File: src/rtl/mult_pkg.sv
// Shared constants and FSM state type for the 8-bit Wallace multiplier MAC slice.
package mult_pkg;

  localparam int MULT_W    = 8;
  localparam int MAC_LEN_W = 4;

  typedef enum logic [1:0] {
    MAC_IDLE  = 2'd0,
    MAC_ACCUM = 2'd1,
    MAC_DRAIN = 2'd2,
    MAC_DONE  = 2'd3
  } mac_state_t;

endpackage

File: src/rtl/wallace_unsigned_multiplier_CLA_Reduced_8.sv
// Combinational 8x8 unsigned multiplier: carry-save (Wallace) reduction of the
// partial-product rows, then a 16-bit adder built from 4-bit lookahead blocks.
module wallace_unsigned_multiplier_CLA_Reduced_8 (
  input  logic [7:0]  a,
  input  logic [7:0]  b,
  output logic [15:0] p
);

  // 3:2 compressor on whole rows; returns {carry_row, sum_row}, truncated to 16 bits.
  function automatic logic [31:0] csa(input logic [15:0] x, input logic [15:0] y,
                                      input logic [15:0] z);
    logic [15:0] maj;
    maj = (x & y) | (x & z) | (y & z);
    return {maj << 1, x ^ y ^ z};
  endfunction

  // Block generate/propagate of a 4-bit slice, returned as {G, P}.
  function automatic logic [1:0] gp4(input logic [3:0] x, input logic [3:0] y);
    logic [3:0] g;
    logic [3:0] pr;
    g  = x & y;
    pr = x ^ y;
    return {g[3] | (pr[3] & g[2]) | (pr[3] & pr[2] & g[1]) | (pr[3] & pr[2] & pr[1] & g[0]),
            &pr};
  endfunction

  // 4-bit sum with fully expanded internal carries.
  function automatic logic [3:0] sum4(input logic [3:0] x, input logic [3:0] y,
                                      input logic ci);
    logic [3:0] g;
    logic [3:0] pr;
    logic [3:0] c;
    g    = x & y;
    pr   = x ^ y;
    c[0] = ci;
    c[1] = g[0] | (pr[0] & ci);
    c[2] = g[1] | (pr[1] & g[0]) | (pr[1] & pr[0] & ci);
    c[3] = g[2] | (pr[2] & g[1]) | (pr[2] & pr[1] & g[0]) | (pr[2] & pr[1] & pr[0] & ci);
    return pr ^ c;
  endfunction

  logic [7:0][15:0] pp_s;
  logic [5:0][15:0] l1_s;
  logic [3:0][15:0] l2_s;
  logic [2:0][15:0] l3_s;
  logic [1:0][15:0] l4_s;
  logic [1:0]       gp0_s, gp1_s, gp2_s;
  logic             c1_s, c2_s, c3_s;

  // Shifted partial-product rows.
  always_comb begin
    pp_s = '0;
    for (int i = 0; i < 8; i++) begin
      pp_s[i] = {8'b0, a & {8{b[i]}}} << i;
    end
  end

  // 8 -> 6 -> 4 -> 3 -> 2 rows; the final carry-out is dropped since the product fits 16 bits.
  assign l1_s[1:0] = csa(pp_s[0], pp_s[1], pp_s[2]);
  assign l1_s[3:2] = csa(pp_s[3], pp_s[4], pp_s[5]);
  assign l1_s[4]   = pp_s[6];
  assign l1_s[5]   = pp_s[7];
  assign l2_s[1:0] = csa(l1_s[0], l1_s[1], l1_s[2]);
  assign l2_s[3:2] = csa(l1_s[3], l1_s[4], l1_s[5]);
  assign l3_s[1:0] = csa(l2_s[0], l2_s[1], l2_s[2]);
  assign l3_s[2]   = l2_s[3];
  assign l4_s[1:0] = csa(l3_s[0], l3_s[1], l3_s[2]);

  assign gp0_s = gp4(l4_s[0][3:0],  l4_s[1][3:0]);
  assign gp1_s = gp4(l4_s[0][7:4],  l4_s[1][7:4]);
  assign gp2_s = gp4(l4_s[0][11:8], l4_s[1][11:8]);
  assign c1_s  = gp0_s[1];
  assign c2_s  = gp1_s[1] | (gp1_s[0] & gp0_s[1]);
  assign c3_s  = gp2_s[1] | (gp2_s[0] & gp1_s[1]) | (gp2_s[0] & gp1_s[0] & gp0_s[1]);

  assign p = {sum4(l4_s[0][15:12], l4_s[1][15:12], c3_s),
              sum4(l4_s[0][11:8],  l4_s[1][11:8],  c2_s),
              sum4(l4_s[0][7:4],   l4_s[1][7:4],   c1_s),
              sum4(l4_s[0][3:0],   l4_s[1][3:0],   1'b0)};

endmodule

File: src/rtl/wallace_mac_8.sv
// Streaming dot-product stage: operand register -> Wallace multiplier -> product
// register -> 20-bit accumulator, with valid/ready on both sides.
module wallace_mac_8
  import mult_pkg::*;
#(
  parameter int WIDTH = MULT_W,
  parameter int LEN_W = MAC_LEN_W,
  parameter int ACC_W = 2*WIDTH + LEN_W
) (
  input  logic               clk,
  input  logic               rst,
  input  logic               start,
  input  logic [LEN_W-1:0]   len,
  input  logic               in_valid,
  output logic               in_ready,
  input  logic [WIDTH-1:0]   a,
  input  logic [WIDTH-1:0]   b,
  output logic               out_valid,
  input  logic               out_ready,
  output logic [ACC_W-1:0]   sum,
  output logic               busy
);

  mac_state_t         state_r, state_nxt_s;
  logic [LEN_W-1:0]   remaining_r;
  logic [WIDTH-1:0]   op_a_r, op_b_r;
  logic               op_vld_r;
  logic [2*WIDTH-1:0] mult_p_s, prod_r;
  logic               prod_vld_r;
  logic [ACC_W-1:0]   acc_r;
  logic               in_ready_r, out_valid_r, busy_r;
  logic               accept_s, start_go_s;

  assign accept_s   = in_valid & in_ready_r;
  assign start_go_s = (state_r == MAC_IDLE) & start;

  wallace_unsigned_multiplier_CLA_Reduced_8 u_mult (
    .a (op_a_r),
    .b (op_b_r),
    .p (mult_p_s)
  );

  // Next-state decode.
  always_comb begin
    state_nxt_s = state_r;
    case (state_r)
      MAC_IDLE: begin
        if (start) state_nxt_s = (len != '0) ? MAC_ACCUM : MAC_DONE;
        else       state_nxt_s = MAC_IDLE;
      end
      MAC_ACCUM: begin
        if (accept_s && (remaining_r == LEN_W'(1))) state_nxt_s = MAC_DRAIN;
        else                                         state_nxt_s = MAC_ACCUM;
      end
      // The last product is in prod_r with nothing behind it: it lands in acc this edge.
      MAC_DRAIN: begin
        if (!op_vld_r && prod_vld_r) state_nxt_s = MAC_DONE;
        else                         state_nxt_s = MAC_DRAIN;
      end
      MAC_DONE: begin
        if (out_valid_r && out_ready) state_nxt_s = MAC_IDLE;
        else                          state_nxt_s = MAC_DONE;
      end
      default: state_nxt_s = MAC_IDLE;
    endcase
  end

  // FSM state, registered status outputs and pair countdown.
  always_ff @(posedge clk or posedge rst) begin
    if (rst) begin
      state_r     <= MAC_IDLE;
      in_ready_r  <= 1'b0;
      out_valid_r <= 1'b0;
      busy_r      <= 1'b0;
      remaining_r <= '0;
    end else begin
      state_r     <= state_nxt_s;
      in_ready_r  <= (state_nxt_s == MAC_ACCUM);
      out_valid_r <= (state_nxt_s == MAC_DONE);
      busy_r      <= (state_nxt_s != MAC_IDLE);
      if (start_go_s)    remaining_r <= len;
      else if (accept_s) remaining_r <= remaining_r - LEN_W'(1);
      else               remaining_r <= remaining_r;
    end
  end

  // Operand/product pipeline and accumulator; runs in every state.
  always_ff @(posedge clk or posedge rst) begin
    if (rst) begin
      op_a_r     <= '0;
      op_b_r     <= '0;
      op_vld_r   <= 1'b0;
      prod_r     <= '0;
      prod_vld_r <= 1'b0;
      acc_r      <= '0;
    end else begin
      if (accept_s) begin
        op_a_r   <= a;
        op_b_r   <= b;
        op_vld_r <= 1'b1;
      end else begin
        op_vld_r <= 1'b0;
      end
      prod_r     <= mult_p_s;
      prod_vld_r <= op_vld_r;
      if (start_go_s)      acc_r <= '0;
      else if (prod_vld_r) acc_r <= acc_r + {{(ACC_W-2*WIDTH){1'b0}}, prod_r};
      else                 acc_r <= acc_r;
    end
  end

  assign in_ready  = in_ready_r;
  assign out_valid = out_valid_r;
  assign busy      = busy_r;
  assign sum       = acc_r;

endmodule

File: config.mk
export PLATFORM = asap7
export DESIGN_NAME = wallace_mac_8
export DESIGN_NICKNAME = d
export VERILOG_FILES = /design/src/rtl/mult_pkg.sv /design/src/rtl/wallace_unsigned_multiplier_CLA_Reduced_8.sv /design/src/rtl/wallace_mac_8.sv
export SDC_FILE = /design/constraint.sdc
export NUM_CORES = 1
export LEC_CHECK = 0
export CAP_MARGIN = 5
export CORE_ASPECT_RATIO = 0.9
export CORE_MARGIN = 1
export CORE_UTILIZATION = 40
export CORNER = WC
export DETAILED_ROUTE_END_ITERATION = 7
export DONT_BUFFER_PORTS = 1
export SLEW_MARGIN = 20
export SYNTH_ARGS = -nofsm -noshare
export SYNTH_HDL_FRONTEND = slang
export SYNTH_SLANG_ARGS = --single-unit
File: constraint.sdc
# times in ps, capacitances in fF
create_clock -name clk -period 2180 [get_ports clk]
set_input_delay 218 -clock clk [delete_from_list [all_inputs] [get_ports clk]]
set_output_delay 218 -clock clk [all_outputs]
set_load 1 [all_outputs]
File: asap7_excerpts/config.mk
# From asap7/config.mk (excerpt)
# The design's config.mk overrides what is set with ?=.
export DONT_USE_CELLS          = *x1p*_ASAP7* *xp*_ASAP7*
export DONT_USE_CELLS          += SDF* ICG*
export IO_PLACER_H             ?= M4
export IO_PLACER_V             ?= M5
export MIN_ROUTING_LAYER       ?= M2
export MIN_CLK_ROUTING_LAYER   ?= M4
export MAX_ROUTING_LAYER       ?= M7
File: asap7_excerpts/tech.lef
# From asap7/lef/asap7_tech_1x_201209.lef (excerpt)
LAYER M2
  TYPE ROUTING ;
  DIRECTION HORIZONTAL ;
  WIDTH 0.018 ;
  PITCH 0.045 0.036 ;
END M2
LAYER M3
  TYPE ROUTING ;
  DIRECTION VERTICAL ;
  PITCH 0.036 ;
  WIDTH 0.018 ;
END M3
LAYER M4
  TYPE ROUTING ;
  DIRECTION HORIZONTAL ;
  PITCH 0.048 ;
  WIDTH 0.024 ;
END M4
LAYER M5
  TYPE ROUTING ;
  DIRECTION VERTICAL ;
  PITCH 0.048 ;
  WIDTH 0.024 ;
END M5
LAYER M6
  TYPE ROUTING ;
  DIRECTION HORIZONTAL ;
  PITCH 0.064 ;
  WIDTH 0.032 ;
END M6
LAYER M7
  TYPE ROUTING ;
  DIRECTION VERTICAL ;
  PITCH 0.064 ;
  WIDTH 0.032 ;
  TYPE ROUTING ;
  DIRECTION VERTICAL ;
END M7
# From asap7/lef/asap7sc7p5t_28_R_1x_220121a.lef (excerpt)
SITE asap7sc7p5t
  CLASS CORE ;
  SIZE 0.054 BY 0.270 ;
END asap7sc7p5t
File: asap7_excerpts/setRC.tcl
# From asap7/setRC.tcl (excerpt)
# Resistance in kohm and capacitance in fF, per um of wire. Final timing uses extracted values instead.
set_layer_rc -layer M2 -resistance 4.62311E-02 -capacitance 1.84542E-01
set_layer_rc -layer M3 -resistance 3.63251E-02 -capacitance 1.53955E-01
set_layer_rc -layer M4 -resistance 2.03083E-02 -capacitance 1.89434E-01
set_layer_rc -layer M5 -resistance 1.93005E-02 -capacitance 1.71593E-01
set_layer_rc -layer M6 -resistance 1.18619E-02 -capacitance 1.76146E-01
set_layer_rc -layer M7 -resistance 1.25311E-02 -capacitance 1.47030E-01
set_wire_rc -signal -resistance 3.23151E-02 -capacitance 1.73323E-01
set_wire_rc -clock -resistance 5.13971E-02 -capacitance 1.44549E-01
File: asap7_excerpts/cells.lib
/* Parts of the Liberty data used for synthesis and timing (excerpt, values as in the source).
   Cells: for some kinds of gate, the type with the most total area after synthesis of run 1. Some
   cells of the worst setup path after layout of run 1 are included. Some of that path's arcs have
   their delay table, in full. Where several tables fit an arc's edges, the slowest sets its delay;
   tables that set no delay on this path are left out. Further tables are examples, with their first
   few index points only. All files have the units and conditions of the first. Everything else is
   left out. */
/* asap7/lib/NLDM/asap7sc7p5t_SEQ_RVT_SS_nldm_220123.lib */
library (asap7sc7p5t_SEQ_RVT_SS_nldm_220123) {
  delay_model : table_lookup;
  capacitive_load_unit (1,ff);
  leakage_power_unit : "1pW";
  time_unit : "1ps";
  voltage_unit : "1V";
  input_threshold_pct_fall : 50;
  input_threshold_pct_rise : 50;
  nom_temperature : 100;
  nom_voltage : 0.63;
  output_threshold_pct_fall : 50;
  output_threshold_pct_rise : 50;
  slew_lower_threshold_pct_fall : 10;
  slew_lower_threshold_pct_rise : 10;
  slew_upper_threshold_pct_fall : 90;
  slew_upper_threshold_pct_rise : 90;
  operating_conditions (PVT_0P63V_100C) {
    process : 1;
    temperature : 100;
    voltage : 0.63;
  }
  power_lut_template (passive_power_template_7x1) {
    variable_1 : input_transition_time;
  }
  cell (DFFASRHQNx1_ASAP7_75t_R) {
    area : 0.37908;
    leakage_power () {
      value : 4004.39;
    }
    pin (QN) {
      direction : output;
      function : "IQN";
    }
    pin (CLK) {
      direction : input;
      capacitance : 0.433982;
      rise_capacitance : 0.433982;
      fall_capacitance : 0.433396;
      internal_power () {
        when : "(!D * !RESETN * !SETN * !QN)";
        rise_power (passive_power_template_7x1) {
          index_1 ("5, 10, 20");
          values ( \
            "0.212268, 0.210696, 0.208206" \
          );
        }
      }
    }
    pin (D) {
      direction : input;
      capacitance : 0.527811;
      rise_capacitance : 0.527811;
      fall_capacitance : 0.521693;
    }
    pin (RESETN) {
      direction : input;
      capacitance : 0.704025;
      rise_capacitance : 0.704025;
      fall_capacitance : 0.701066;
    }
    pin (SETN) {
      direction : input;
      capacitance : 1.02641;
      rise_capacitance : 1.02641;
      fall_capacitance : 1.0259;
    }
    ff (IQN,IQNN) {
      clear : "!SETN";
      clocked_on : "CLK";
      next_state : "!D";
      preset : "!RESETN";
    }
  }
}
/* asap7/lib/NLDM/asap7sc7p5t_SIMPLE_RVT_SS_nldm_211120.lib.gz */
library (asap7sc7p5t_SIMPLE_RVT_SS_nldm_211120) {
  lu_table_template (delay_template_7x7_x1) {
    variable_1 : input_net_transition;
    variable_2 : total_output_net_capacitance;
  }
  power_lut_template (power_template_7x7_x1) {
    variable_1 : input_transition_time;
    variable_2 : total_output_net_capacitance;
  }
  cell (FAx1_ASAP7_75t_R) {
    area : 0.20412;
    leakage_power () {
      value : 2874.07;
    }
    pin (CON) {
      direction : output;
      function : "(!A * !B) + (!A * !CI) + (!B * !CI)";
      internal_power () {
        related_pin : "CI";
        when : "(!A * B)";
        rise_power (power_template_7x7_x1) {
          index_1 ("5, 10, 20");
          index_2 ("0.72, 1.44, 2.88");
          values ( \
            "0.164031, 0.164615, 0.165384", \
            "0.163031, 0.16404, 0.165001", \
            "0.160491, 0.161748, 0.163279" \
          );
        }
      }
    }
    pin (SN) {
      direction : output;
      function : "(A * B * !CI) + (A * !B * CI) + (!A * B * CI) + (!A * !B * !CI)";
      timing () {
        related_pin : "A";
        timing_sense : non_unate;
        timing_type : combinational;
        cell_fall (delay_template_7x7_x1) {
          index_1 ("5, 10, 20, 40, 80, 160, 320");
          index_2 ("0.72, 1.44, 2.88, 5.76, 11.52, 23.04, 46.08");
          values ( \
            "57.4386, 79.4212, 123.079, 210.139, 384.26, 731.931, 1426.88", \
            "59.1766, 81.1696, 124.82, 211.889, 385.738, 733.423, 1428.86", \
            "62.1403, 84.2027, 127.957, 214.757, 389.05, 736.768, 1431.88", \
            "67.2627, 89.4454, 133.214, 220.498, 394.472, 741.822, 1437.45", \
            "76.318, 99.1158, 143.252, 230.882, 404.762, 752.118, 1447.62", \
            "90.2065, 115.385, 161.826, 249.812, 425.093, 771.19, 1466.63", \
            "108.078, 137.722, 190.749, 285.538, 462.411, 812.629, 1507.94" \
          );
        }
      }
    }
    pin (A) {
      direction : input;
      capacitance : 1.68142;
      rise_capacitance : 1.68142;
      fall_capacitance : 1.67812;
    }
    pin (B) {
      direction : input;
      capacitance : 1.83977;
      rise_capacitance : 1.83875;
      fall_capacitance : 1.83977;
    }
    pin (CI) {
      direction : input;
      capacitance : 1.3961;
      rise_capacitance : 1.3915;
      fall_capacitance : 1.3961;
    }
  }
  cell (NAND2x1_ASAP7_75t_R) {
    area : 0.08748;
    pin (Y) {
      direction : output;
      function : "(!A) + (!B)";
      timing () {
        related_pin : "B";
        timing_sense : negative_unate;
        timing_type : combinational;
        cell_rise (delay_template_7x7_x1) {
          index_1 ("5, 10, 20, 40, 80, 160, 320");
          index_2 ("0.72, 1.44, 2.88, 5.76, 11.52, 23.04, 46.08");
          values ( \
            "12.3744, 17.2705, 26.6898, 45.2205, 82.0822, 155.694, 302.851", \
            "13.9611, 18.9133, 28.3629, 46.9443, 83.8282, 157.491, 304.64", \
            "17.548, 22.3197, 31.8669, 50.5575, 87.4359, 161.049, 308.168", \
            "23.1055, 29.3877, 39.2225, 57.8283, 94.6082, 168.332, 315.63", \
            "30.7731, 39.3122, 52.6255, 72.7843, 109.539, 182.741, 330.503", \
            "41.2719, 53.0757, 71.5333, 99.1841, 140.36, 213.306, 360.3", \
            "56.4957, 71.9807, 96.7436, 134.789, 192.036, 275.345, 422.132" \
          );
        }
      }
    }
    pin (A) {
      direction : input;
      capacitance : 0.924899;
      rise_capacitance : 0.924899;
      fall_capacitance : 0.89242;
    }
    pin (B) {
      direction : input;
      capacitance : 0.924444;
      rise_capacitance : 0.924352;
      fall_capacitance : 0.924444;
    }
  }
  cell (NOR2x1_ASAP7_75t_R) {
    area : 0.08748;
    leakage_power () {
      value : 1352.53;
    }
    pin (Y) {
      direction : output;
      function : "(!A * !B)";
    }
    pin (A) {
      direction : input;
      capacitance : 0.940205;
      rise_capacitance : 0.913092;
      fall_capacitance : 0.940205;
    }
    pin (B) {
      direction : input;
      capacitance : 0.955654;
      rise_capacitance : 0.955654;
      fall_capacitance : 0.953931;
    }
  }
  cell (OR2x2_ASAP7_75t_R) {
    area : 0.08748;
    leakage_power () {
      value : 1874.86;
    }
    pin (Y) {
      direction : output;
      function : "(A) + (B)";
    }
    pin (A) {
      direction : input;
      capacitance : 0.473034;
      rise_capacitance : 0.464643;
      fall_capacitance : 0.473034;
    }
    pin (B) {
      direction : input;
      capacitance : 0.486821;
      rise_capacitance : 0.486821;
      fall_capacitance : 0.485815;
    }
  }
  cell (XNOR2x2_ASAP7_75t_R) {
    area : 0.16038;
    leakage_power () {
      value : 3279.96;
    }
    pin (Y) {
      direction : output;
      function : "(A * B) + (!A * !B)";
    }
    pin (A) {
      direction : input;
      capacitance : 0.902191;
      rise_capacitance : 0.901377;
      fall_capacitance : 0.902191;
    }
    pin (B) {
      direction : input;
      capacitance : 0.858791;
      rise_capacitance : 0.858791;
      fall_capacitance : 0.773648;
    }
  }
  cell (XOR2x2_ASAP7_75t_R) {
    area : 0.16038;
    pin (Y) {
      direction : output;
      function : "(A * !B) + (!A * B)";
      timing () {
        related_pin : "A";
        timing_sense : negative_unate;
        timing_type : combinational;
        when : "B";
        cell_rise (delay_template_7x7_x1) {
          index_1 ("5, 10, 20, 40, 80, 160, 320");
          index_2 ("1.44, 2.88, 5.76, 11.52, 23.04, 46.08, 92.16");
          values ( \
            "47.5605, 53.5612, 63.8942, 82.9844, 120.149, 194.052, 341.592", \
            "49.1874, 55.1275, 65.463, 84.6079, 121.832, 195.676, 343.227", \
            "52.5122, 58.5064, 68.843, 87.9281, 125.101, 199.002, 346.553", \
            "58.6494, 64.6361, 74.9699, 94.0631, 131.24, 205.132, 352.692", \
            "67.591, 73.5733, 83.9488, 103.033, 140.192, 214.093, 361.64", \
            "80.065, 86.0556, 96.3892, 115.474, 152.555, 226.491, 374.028", \
            "97.1441, 103.199, 113.57, 132.699, 169.881, 243.663, 391.264" \
          );
        }
      }
    }
    pin (A) {
      direction : input;
      capacitance : 0.847255;
      rise_capacitance : 0.783507;
      fall_capacitance : 0.847255;
    }
    pin (B) {
      direction : input;
      capacitance : 0.901156;
      rise_capacitance : 0.901156;
      fall_capacitance : 0.893152;
    }
  }
}
### Use of the excerpt's cells after synthesis of run 1

Cells by type
* DFFASRHQNx1: count 63, total area 23.882 um2
* FAx1: count 41, total area 8.369 um2
* XNOR2x2: count 36, total area 5.774 um2
* NOR2x1: count 45, total area 3.937 um2
* OR2x2: count 41, total area 3.587 um2
* NAND2x1: count 33, total area 2.887 um2
* XOR2x2: count 13, total area 2.085 um2
* other types (32): count 315, total area 27.833 um2
* total: count 587, total area 78.353 um2

### Worst setup path after layout of run 1, arc by arc

Extracted parasitics: loads include the wires, and delays are computed at the effective capacitance, not at the whole load.

* kind: reg-to-reg
* launch clock arrival: 90.0 ps

Arcs
* DFFASRHQNx1: timing arc CLK to QN, edge in and out rise to rise, input wire delay 0.0 ps, input transition 31.0 ps, load capacitance 11.31 fF, cell delay 165.8 ps, output arrival 255.9 ps
* NOR2x1: timing arc A to Y, edge in and out rise to fall, input wire delay 0.8 ps, input transition 182.8 ps, load capacitance 1.99 fF, cell delay 62.8 ps, output arrival 319.5 ps
* FAx1: timing arc B to CON, edge in and out fall to rise, input wire delay 0.1 ps, input transition 63.9 ps, load capacitance 1.42 fF, cell delay 58.1 ps, output arrival 377.7 ps
* FAx1: timing arc CON to SN, edge in and out rise to fall, input wire delay 0.0 ps, input transition 78.7 ps, load capacitance 0.79 fF, cell delay 32.6 ps, output arrival 410.3 ps
* INVx1: timing arc A to Y, edge in and out fall to rise, input wire delay 0.1 ps, input transition 48.5 ps, load capacitance 1.73 fF, cell delay 30.9 ps, output arrival 441.3 ps
* FAx1: timing arc A to SN, edge in and out rise to fall, input wire delay 0.1 ps, input transition 37.5 ps, load capacitance 0.72 fF, cell delay 66.6 ps, output arrival 508.0 ps
* INVx1: timing arc A to Y, edge in and out fall to rise, input wire delay 0.1 ps, input transition 49.0 ps, load capacitance 1.72 fF, cell delay 30.9 ps, output arrival 539.0 ps
* FAx1: timing arc A to SN, edge in and out rise to fall, input wire delay 0.1 ps, input transition 37.5 ps, load capacitance 2.01 fF, cell delay 105.4 ps, output arrival 644.5 ps
* FAx1: timing arc B to CON, edge in and out fall to rise, input wire delay 0.2 ps, input transition 101.0 ps, load capacitance 5.83 fF, cell delay 126.3 ps, output arrival 771.1 ps
* FAx1: timing arc CON to SN, edge in and out rise to fall, input wire delay 0.0 ps, input transition 202.1 ps, load capacitance 2.92 fF, cell delay 79.7 ps, output arrival 850.8 ps
* NAND2x1: timing arc B to Y, edge in and out fall to rise, input wire delay 0.2 ps, input transition 141.0 ps, load capacitance 0.91 fF, cell delay 41.7 ps, output arrival 892.7 ps
* AO31x2: timing arc B to Y, edge in and out rise to rise, input wire delay 0.1 ps, input transition 47.8 ps, load capacitance 2.82 fF, cell delay 53.2 ps, output arrival 946.0 ps
* NAND2x2: timing arc B to Y, edge in and out rise to fall, input wire delay 0.2 ps, input transition 30.7 ps, load capacitance 3.34 fF, cell delay 21.4 ps, output arrival 967.7 ps
* MAJx2: timing arc C to Y, edge in and out fall to fall, input wire delay 0.2 ps, input transition 24.8 ps, load capacitance 1.27 fF, cell delay 46.2 ps, output arrival 1014.1 ps
* OAI21x1: timing arc A2 to Y, edge in and out fall to rise, input wire delay 0.2 ps, input transition 21.4 ps, load capacitance 1.70 fF, cell delay 25.5 ps, output arrival 1039.8 ps
* OA21x2: timing arc A2 to Y, edge in and out rise to rise, input wire delay 0.1 ps, input transition 37.5 ps, load capacitance 1.05 fF, cell delay 38.4 ps, output arrival 1078.2 ps
* MAJx2: timing arc C to Y, edge in and out rise to rise, input wire delay 0.1 ps, input transition 17.3 ps, load capacitance 1.75 fF, cell delay 37.8 ps, output arrival 1116.2 ps
* FAx1: timing arc A to CON, edge in and out rise to fall, input wire delay 0.1 ps, input transition 27.2 ps, load capacitance 0.93 fF, cell delay 29.2 ps, output arrival 1145.4 ps
* XOR2x2: timing arc A to Y, edge in and out fall to rise, input wire delay 0.1 ps, input transition 71.2 ps, load capacitance 0.65 fF, cell delay 62.3 ps, output arrival 1207.8 ps

* arrival time: 1207.9 ps
* data required time: 2242.8 ps
* setup slack: 1034.9 ps

==> results of run 1 <==
-- cell usage after synthesis --
master,count
AOI221x1,1
OA211x2,8
OR4x1,8
NOR3x1,2
XNOR2x2,36
OA21x2,23
AND2x2,27
AO22x1,3
OAI21x1,16
INVx1,81
AND3x1,16
MAJx2,17
OR2x2,41
AND4x1,3
BUFx3,1
OR5x1,3
OA31x2,2
NAND2x1,33
AOI21x1,2
AO221x1,4
AO21x1,24
BUFx2,37
XOR2x2,13
OA22x2,2
AOI211x1,4
FAx1,41
AO31x2,2
BUFx6f,2
OA221x2,1
TIEHIx1,1
NAND2x2,1
BUFx4f,1
NOR2x1,45
AO211x2,1
AO222x2,1
DFFASRHQNx1,63
AO21x2,1
NAND3x1,1
OR3x1,19
-- flip-flops by register name, indices dropped and copies added, names as in the netlist --
register and flops:
busy 1, in_ready 1, op_a_r 8, op_b_r 8, op_vld_r 1, out_valid 1, prod_r 16, prod_vld_r 1
remaining_r 4, state_r 2, sum 20
-- through the flow --
step,area [um2],util
floorplan,81.1,-
global placement,81.0,0.425
finish,83.1,0.437
CTS,82.8,0.435
global route,83.1,0.437
detailed placement,81.0,0.425
-- cell families after synthesis --
logic type      Yosys count
xor+xnor                 49
fa+ha+maj                58
flops                    63
simple gates            199
buf+inv                 122
compound gates           95
other cells               1
-- area by class of cell --
type                       instances  area [um2]
multi-input combinational        401        47.7
inverter                          81        3.57
clock inverter                     4       0.335
tap                               96        2.80
sequential                        63        23.9
timing repair buffer               6       0.642
tie                               63        2.76
fill                             984         107
clock buffer                      12        1.44
-- final timing paths --
kind                       slack, ps                          to  cells past startpoint                  start
max                             1035        prod_r[13]$_DFF_PP0_                     16  op_a_r[7]$_DFFE_PP0P_
min                               70        prod_vld_r$_DFF_PP0_                      1     op_vld_r$_DFF_PP0_
max reg2reg                     1035        prod_r[13]$_DFF_PP0_                     16  op_a_r[7]$_DFFE_PP0P_
min reg2reg                       70        prod_vld_r$_DFF_PP0_                      1     op_vld_r$_DFF_PP0_
max in group asynchronous       1835          sum[1]$_DFFE_PP0P_                      4                    rst
min in group asynchronous        125  remaining_r[3]$_DFFE_PP0P_                      1                    rst
-- per-layer routing --
metal	global-route usage	vias to the layer above
M1	-	1790
M5	0.0153	0
M3	0.132	199
M7	0	-
M2	0.156	2787
M4	0.0227	34
M6	0	0
==> run_results.csv, run 1 <==
group,metric,value,unit
yosys,synth-seq-cells,63,
yosys,synth-adder-area-share,0.135,
clock_tree,cts_htree_levels,3,
place,port_buffers,0,
grt,grt_start_max_net_pins,35,
detailed_routing,drcViolationCount,0,
hold_path,holdCritPathClass,"register to register",
sta,tns,0,ps
clock_tree,cts_root_buf,"BUFx4",
outcome,outcome,"complete, no violations",
worst_setup_path,critical_path.max_fanout,12,
worst_setup_path,slowest_delay,206,ps
layout,nets,691,
worst_setup_path,cp_num_buf_inv,2,
detailed_routing,drt-pass1-iter-count,3,
detailed_routing,wire_per_inst,1.81,um
yosys,synth-xor-area-share,0.100,
detailed_routing,dr.max_layer_used,"M5",
yosys,synth_top_area_share,0.305,
clock_tree,cts_sinks,63,
floorplanning,io_pins,48,
detailed_routing,routed_wl,1310,um
sta,holdWs,70.1,ps
detailed_routing,wl_m4,102,um
worst_setup_path,worstPathArrival,1208,ps
yosys,synth_compound_area_frac,0.144,
clock_tree,cts_setup_buffers,0,
grt,grt_pass1_vias,4644,
yosys,ys_warn_count,1,
sta,fin_skew,7.53,ps
grt,grt_pass1_wl,2240,um
yosys,yosysTopAreaCell,"DFFASRHQNx1",
detailed_routing,drt-m2-wl,527,um
yosys,ys_top_cells_by_area,"DFFASRHQNx1 (30%), FAx1 (11%), XNOR2x2 (7.4%)",
grt,grt_use_total,0.0667,
clock_tree,ctsResizeCount,0,
floorplanning,die_area,256,um2
floorplanning,floorplan.initialDensity,0.412,
sta,slew-limit-headroom,0.284,
detailed_routing,postRouteAntennaNets,0,
layout,final_common_cell,"INVx1",
layout,area_growth,6.08,%
layout,antenna_cells,0,
grt,overflow,0,
yosys,ys_seq_area_frac,0.305,
worst_setup_path,cp_common_cell,"FAx1",
clock_tree,cts.path.max_buffers,2,
floorplanning,num_rows,48,
yosys,synth_area_per_cell,0.133,um2
sta,finalSetupViolations,0,
clock_tree,hold_buffers,0,
sta,fin_ws,1035,ps
sta,period_share,0.525,
detailed_routing,drtIter0Drc,146,
detailed_routing,viasPerCell,6.63,
worst_setup_path,cp.required,2243,ps
yosys,synth_comb_area_leader,"simple AND/OR/NAND/NOR gates",
clock_tree,clk_pin_slew,31,ps
sta,clock.fmax,873,MHz
yosys,syn_inst,587,
floorplanning,core,190,um2
worst_setup_path,cp_top_family,"adder cells",
sta,rsz0062_at_grt,"no",
place,dp_slack,1027,ps
worst_setup_path,crit_path_end_kind,"register",
yosys,syn_area,78.4,um2
flow_run,maxCapViolCount,0,
layout,instances_no_fill,726,
worst_setup_path,worst-setup-path-type,"register to register",
clock_tree,cts_inserted_buffers,9,
sta,min_period,1145,ps
place,place_congestion,0.536,
worst_setup_path,cp_slowest_cell,"FAx1",
clock_tree,clkLatencyLatePin,93,ps
worst_setup_path,startpoint_type,"register",
floorplanning,die_y,15.3,um
worst_setup_path,cp_cell_sequence,"NOR2x1 -> FAx1 -> INVx1 -> FAx1 -> INVx1 -> FAx1 -> FAx1 -> NAND2x1 -> AO31x2 -> NAND2x2 -> MAJx2 -> OAI21x1 -> OA21x2 -> MAJx2 -> FAx1 -> XOR2x2",
place,dp_hpwl,1020,um
yosys,synth_cell_type_count,39,
layout,final_cell_mix,"INVx1 (80), DFFASRHQNx1 (63), TIEHIx1 (63), NOR2x1 (45)",
sta,finalHoldViolCount,0,
sta,tightest_slew,229,ps
clock_tree,cts_tree,"built",
floorplanning,die_w,16.8,um
detailed_routing,vias,4810,
sta,drv_slew,0,
layout,final_layout_size_suffix_gt1_frac,0.316,
detailed_routing,wl_m3,649,um
place,numPlacedInstances,708,
yosys,synth-simple-area-share,0.229,
Power of run 1 is not shown: default switching activity piles up to over one toggle a cycle in this logic, so the estimate is an artifact.
==> run 2: changes to the inputs <==
ABC_AREA = 1   (was default)
clock period = 1120 ps   (was 2180 ps; I/O delays follow)
==> run 2 against run 1 <==
Cell area fell by 4.3%. Sequential share of layout area grew 1.3 points. Worst setup slack worse by 970 ps. Clock-buffer cell count decreased by 1. First-iteration DRC count is 32% lower. Critical path type unchanged. Synthesized cell count down 3.6%. Maximum frequency up 8.9%. Largest cell class unchanged.
==> run_results.csv, run 2 <==
group,metric,value,unit
outcome,outcome,"complete, no violations",
grt,grt_start_max_net_pins,45,
yosys,ys_top_cells_by_area,"DFFASRHQNx1 (32%), FAx1 (11%), NOR2x1 (7.6%)",
yosys,synth_cell_type_count,33,
worst_setup_path,worst-setup-path-type,"register to register",
clock_tree,cts_setup_buffers,0,
clock_tree,clk_pin_slew,33,ps
sta,tightest_slew,207,ps
worst_setup_path,crit_path_end_kind,"register",
clock_tree,cts_inserted_buffers,9,
clock_tree,cts_tree,"built",
sta,drv_slew,0,
layout,fill_cells,918,
worst_setup_path,startpoint_type,"register",
yosys,ys_seq_area_frac,0.324,
layout,final_cell_mix,"INVx1 (106), NOR2x1 (64), DFFASRHQNx1 (63), TIEHIx1 (63), NAND2x1 (51)",
layout,antenna_cells,0,
floorplanning,core,181,um2
place,port_buffers,0,
place,dp_hpwl,1050,um
yosys,synth_comb_area_leader,"simple AND/OR/NAND/NOR gates",
flow_run,maxCapViolCount,0,
sta,tns,0,ps
layout,final_layout_size_suffix_gt1_frac,0.182,
yosys,ys.flop_type,"DFFASRHQNx1",
sta,fin_ws,68.3,ps
worst_setup_path,worstPathArrival,1116,ps
sta,clock.fmax,951,MHz
clock_tree,cts.path.max_buffers,2,
yosys,syn_inst,566,
clock_tree,cts_sinks,63,
hold_path,worstHoldPathCells,2,
clock_tree,ctsResizeCount,0,
sta,finalSetupViolations,0,
clock_tree,clkLatencyLatePin,93,ps
yosys,synth-adder-area-share,0.122,
place,numPlacedInstances,706,
grt,grt_pass1_vias,4315,
layout,ff_latch_area,23.9,um2
sta,period_share,0.939,
clock_tree,cts_root_buf,"BUFx4",
worst_setup_path,r2r_start,"op_b_r[5]$_DFFE_PP0P_",
hold_path,holdCritStartpoint,"len[3]",
worst_setup_path,critical_path.max_fanout,5,
yosys,synth_compound_area_frac,0.138,
worst_setup_path,slowest_delay,152,ps
layout,nets,689,
yosys,yosysTopAreaCell,"DFFASRHQNx1",
layout,multi_input_area,43.0,um2
detailed_routing,drtIter0Drc,99,
clock_tree,cts_htree_levels,3,
sta,rsz0062_at_grt,"no",
yosys,synth_top_area_share,0.324,
yosys,synth-xor-area-share,0.0938,
place,place_congestion,0.582,
worst_setup_path,cp.required,1184,ps
grt,overflow,0,
hold_path,holdCritPathClass,"input port to register",
yosys,synth.most_common_cell,"INVx1",
yosys,syn_area,73.7,um2
sta,min_period,1052,ps
sta,fin_skew,6.12,ps
detailed_routing,routed_wl,1260,um
layout,instances_no_fill,722,
floorplanning,floorplan.initialDensity,0.407,
detailed_routing,viasPerCell,6.33,
layout,area_growth,7.87,%
grt,grt_use_total,0.0672,
worst_setup_path,cp_slowest_cell,"FAx1",
worst_setup_path,rr_endpoint,"prod_r[13]$_DFF_PP0_",
detailed_routing,drt-pass1-iter-count,3,
place,dp_slack,70.7,ps
yosys,synth-simple-area-share,0.229,
worst_setup_path,cp_cell_sequence,"INVx1 -> NAND2x1 -> FAx1 -> FAx1 -> INVx1 -> FAx1 -> FAx1 -> XNOR2x2 -> AOI21x1 -> AO21x1 -> AOI21x1 -> OAI21x1 -> INVx1 -> FAx1 -> XOR2x2",
detailed_routing,postRouteAntennaNets,0,
floorplanning,die_area,243,um2
yosys,synth-seq-cells,63,
yosys,synth_common_cells,"INVx1 (107), NOR2x1 (64), DFFASRHQNx1 (63)",
sta,finalHoldViolCount,0,
yosys,ys_warn_count,1,
worst_setup_path,rr_worst_depth,15,
sta,holdWs,21.1,ps
detailed_routing,wire_per_inst,1.75,um
detailed_routing,drcViolationCount,0,
yosys,synth_area_per_cell,0.130,um2
grt,grt_pass1_wl,2120,um
sta,slew-limit-headroom,0.352,
layout,largest_reg_flops,20,
clock_tree,hold_buffers,0,
yosys,async_reset_ff_frac,1.00,
hold_path,min_to,"remaining_r[3]$_DFFE_PP0P_",
floorplanning,num_rows,47,
layout,final_common_cell,"INVx1",
worst_setup_path,cp_common_cell,"FAx1",
floorplanning,die_y,14.9,um
detailed_routing,vias,4567,
floorplanning,io_pins,48,
worst_setup_path,reg2reg_slack,68,ps
floorplanning,die_w,16.3,um
## run 2: final cells by class
cell class,instances,share of cell area
Tie cell,63,0.0347
Clock buffer,11,0.0163
Tap cell,94,0.0345
Inverter,110,0.0614
Multi-Input combinational cell,369,0.540
Timing Repair Buffer,7,0.00642
Clock inverter,5,0.00605
Sequential cell,63,0.300
## run 2: metrics by stage
stage | area [um2] | utilization
after floorplan | 76.4 | -
after CTS | 79.5 | 0.440
after global routing | 79.5 | 0.440
after detailed placement | 77.7 | 0.430
after global placement | 77.7 | 0.430
final | 79.5 | 0.440
## run 2: worst max path at each step
| stage | from | endpoint | slack, ps | cells past startpoint |
|---|---|---|---|---|
| floorplan | op_b_r[5]$_DFFE_PP0P_ | prod_r[13]$_DFF_PP0_ | 145 | 16 |
| global placement | op_b_r[0]$_DFFE_PP0P_ | prod_r[13]$_DFF_PP0_ | 92 | 15 |
| detailed placement | op_b_r[5]$_DFFE_PP0P_ | prod_r[13]$_DFF_PP0_ | 71 | 15 |
| CTS | op_b_r[5]$_DFFE_PP0P_ | prod_r[13]$_DFF_PP0_ | 68 | 15 |
| global route | op_b_r[5]$_DFFE_PP0P_ | prod_r[13]$_DFF_PP0_ | 22 | 15 |
| finish | op_b_r[5]$_DFFE_PP0P_ | prod_r[13]$_DFF_PP0_ | 68 | 15 |
## run 2: metal layers
metal,wire length (um),up-vias,global-route usage
M7,0,-,0
M6,0,0,0
M5,36,0,0.0186
M4,109,32,0.0238
M3,613,206,0.128
M2,504,2621,0.160
M1,-,1708,-
## run 2: logic make-up after synthesis
family,count (synthesis)
adder cells (fa/ha/maj),46
flip-flops,63
AND/OR/NAND/NOR,186
buffers and inverters,133
AO/OA/AOI/OAI,94
XOR/XNOR,43
other,1
## run 2: worst max-delay path, delay by kind of cell (launching register included)
kind	cells	cell delay (ps)
and+or+nand+nor	1	45
AOI/OAI and AO/OA	4	122
buffers and inverters	3	118
DFF	1	121
xor gates and xnor gates	2	126
adders and majority gates	5	488
Power of run 2 is left out for the same reason.
==> run 3: changes to the inputs <==
SYNTH_HIERARCHICAL = 1   (was default)
SYNTH_MINIMUM_KEEP_SIZE = 0   (was default)
==> run 3 against run 2 <==
Register-to-register slack got worse by 3 ps. Synthesized cell count is 14% higher. Critical endpoint is now prod_r[11]$_DFF_PP0_. Global-route usage decreased by 0.10 points. Cell count grew 12%. Synthesized area up 12%. Clock skew rose by 0.18 ps. Die area is 11% higher. Largest cell class unchanged.
==> run_results.csv, run 3 <==
group,metric,value,unit
detailed_routing,postRouteAntennaNets,0,
sta,finalHoldViolCount,0,
detailed_routing,wl_m4,109,um
yosys,synth-adder-area-share,0.0967,
worst_setup_path,cp.required,1185,ps
place,dp_hpwl,1160,um
worst_setup_path,crit_path_end_kind,"register",
worst_setup_path,cp_common_cell,"FAx1",
floorplanning,core,204,um2
detailed_routing,viasPerCell,6.22,
yosys,async_reset_ff_frac,1.00,
detailed_routing,wire_per_inst,1.71,um
worst_setup_path,startpoint_type,"register",
clock_tree,clkLatencyLatePin,94,ps
yosys,synth_compound_area_frac,0.154,
clock_tree,ctsResizeCount,0,
layout,area_growth,7.58,%
layout,final_layout_size_suffix_gt1_frac,0.242,
yosys,synth-xor-area-share,0.106,
worst_setup_path,cp_num_cells,16,
hold_path,holdCritPathClass,"input port to asynchronous set/reset pin",
place,place_congestion,0.569,
sta,drv_slew,0,
sta,rsz0062_at_grt,"no",
worst_setup_path,worst-setup-path-type,"register to register",
flow_run,maxCapViolCount,0,
layout,stdcell_area,89.2,um2
layout,final_common_cell,"INVx1",
clock_tree,clk_pin_slew,35,ps
yosys,synth-seq-cells,63,
clock_tree,cts_sinks,63,
detailed_routing,wl_m3,682,um
place,placed_cell_area,86.9,um2
sta,tightest_slew,203,ps
clock_tree,cts_inserted_buffers,9,
sta,period_share,0.942,
clock_tree,cts_htree_levels,3,
worst_setup_path,critical_path.max_fanout,10,
detailed_routing,drt-pass1-iter-count,3,
floorplanning,io_pins,48,
worst_setup_path,cp_top_family,"adder cells",
worst_setup_path,worstPathArrival,1120,ps
yosys,ys_seq_area_frac,0.288,
detailed_routing,drcViolationCount,0,
sta,finalSetupViolations,0,
sta,fin_ws,65.1,ps
worst_setup_path,cp_num_buf_inv,3,
clock_tree,hold_buffers,0,
layout,final_cell_mix,"INVx1 (115), NAND2x1 (75), DFFASRHQNx1 (63), TIEHIx1 (63), NOR2x1 (44)",
clock_tree,cts.path.max_buffers,2,
yosys,ys_top_cells_by_area,"DFFASRHQNx1 (29%), FAx1 (9.4%), NAND2x1 (7.9%)",
worst_setup_path,slowest_delay,150,ps
yosys,synth_cell_type_count,41,
layout,nets,769,
clock_tree,cts_setup_buffers,0,
detailed_routing,drt-m2-wl,570,um
floorplanning,num_rows,50,
detailed_routing,drtIter0Drc,101,
clock_tree,cts_tree,"built",
detailed_routing,vias,5047,
yosys,synth_common_cells,"INVx1 (116), NAND2x1 (75), DFFASRHQNx1 (63)",
layout,antenna_cells,0,
floorplanning,die_area,269,um2
yosys,syn_inst,648,
yosys,synth-simple-area-share,0.255,
yosys,syn_area,82.9,um2
outcome,outcome,"complete, no violations",
detailed_routing,routed_wl,1390,um
floorplanning,floorplan.initialDensity,0.406,
worst_setup_path,rr_worst_depth,16,
layout,fill_cells,1042,
grt,grt_pass1_wl,2330,um
place,dp_slack,70.7,ps
yosys,synth_top_area_share,0.288,
yosys,ys_warn_count,33,
yosys,yosysTopAreaCell,"DFFASRHQNx1",
sta,fin_skew,6.30,ps
sta,slew-limit-headroom,0.366,
grt,grt_use_total,0.0662,
yosys,synth_comb_area_leader,"simple AND/OR/NAND/NOR gates",
yosys,synth_area_per_cell,0.128,um2
sta,tns,0,ps
grt,grt_start_max_net_pins,37,
floorplanning,die_y,15.7,um
sta,clock.fmax,948,MHz
layout,largest_reg_flops,20,
place,port_buffers,0,
grt,grt_pass1_vias,4859,
clock_tree,cts_root_buf,"BUFx4",
yosys,ys.flop_type,"DFFASRHQNx1",
floorplanning,die_w,17.2,um
grt,overflow,0,
yosys,synth.most_common_cell,"INVx1",
sta,min_period,1055,ps
worst_setup_path,cp_cell_sequence,"INVx1 -> AND2x2 -> FAx1 -> INVx1 -> FAx1 -> FAx1 -> FAx1 -> NAND2x1 -> OAI21x1 -> NOR3x2 -> NOR2x1 -> INVx1 -> FAx1 -> OA211x2 -> AO21x1 -> XNOR2x2",
worst_setup_path,cp_slowest_cell,"FAx1",
## run 3: cell count changes after synthesis, moves of 5 or more
cell     change
XOR2x2      +10
OA21x2       +9
INVx3        +5
INVx2        +5
INVx1        +9
OAI21x1     +22
NAND2x2      +5
XNOR2x2      -5
AO21x1       -5
NAND2x1     +24
NOR2x1      -20
AND2x2      +16
## run 3: final timing paths
| check | start | slack (ps) | to |
|---|---|---|---|
| max in group asynchronous | rst | 948 | sum[9]$_DFFE_PP0P_ |
| max reg2reg | op_b_r[4]$_DFFE_PP0P_ | 65 | prod_r[11]$_DFF_PP0_ |
| min in group clk | len[1] | 27 | remaining_r[1]$_DFFE_PP0P_ |
| min | rst | 13 | op_a_r[5]$_DFFE_PP0P_ |
| max | op_b_r[4]$_DFFE_PP0P_ | 65 | prod_r[11]$_DFF_PP0_ |
| min reg2reg | op_vld_r$_DFF_PP0_ | 73 | prod_vld_r$_DFF_PP0_ |
## run 3: area by class of cell
| type | instances | area, um2 | area share |
|---|---|---|---|
| clock inverters | 4 | 0.423 | 0.00474 |
| inverters | 130 | 6.02 | 0.0675 |
| repair buffers | 11 | 1.06 | 0.0119 |
| multi-input cells | 428 | 50.6 | 0.568 |
| tie cells | 63 | 2.76 | 0.0309 |
| well taps | 100 | 2.92 | 0.0327 |
| flip-flops and latches | 63 | 23.9 | 0.268 |
| clock buffers | 12 | 1.50 | 0.0168 |
## run 3: through the flow
stage,util,cells,hold slack [ps]
CTS,0.435,809,11.0
detailed placement,0.426,793,79.8
finish,0.437,811,13.4
floorplan,-,710,77.6
global placement,0.426,793,78.6
global route,0.437,811,8.14
## run 3: cell families (layout without fill, tap and decap cells)
kind of cell,after synthesis,count (layout)
xor+xnor,54,54
fa+ha+maj,40,40
flops,63,63
buf+inv,156,157
compound gates,116,116
other cells,1,63
simple gates,218,218
## run 3: per-layer routing
metal,share of wire,global-route usage
M2,0.41,0.156
M3,0.49,0.129
M4,0.078,0.0261
M5,0.019,0.0124
M6,0,0
M7,0,0
Power of run 3 is left out for the same reason.
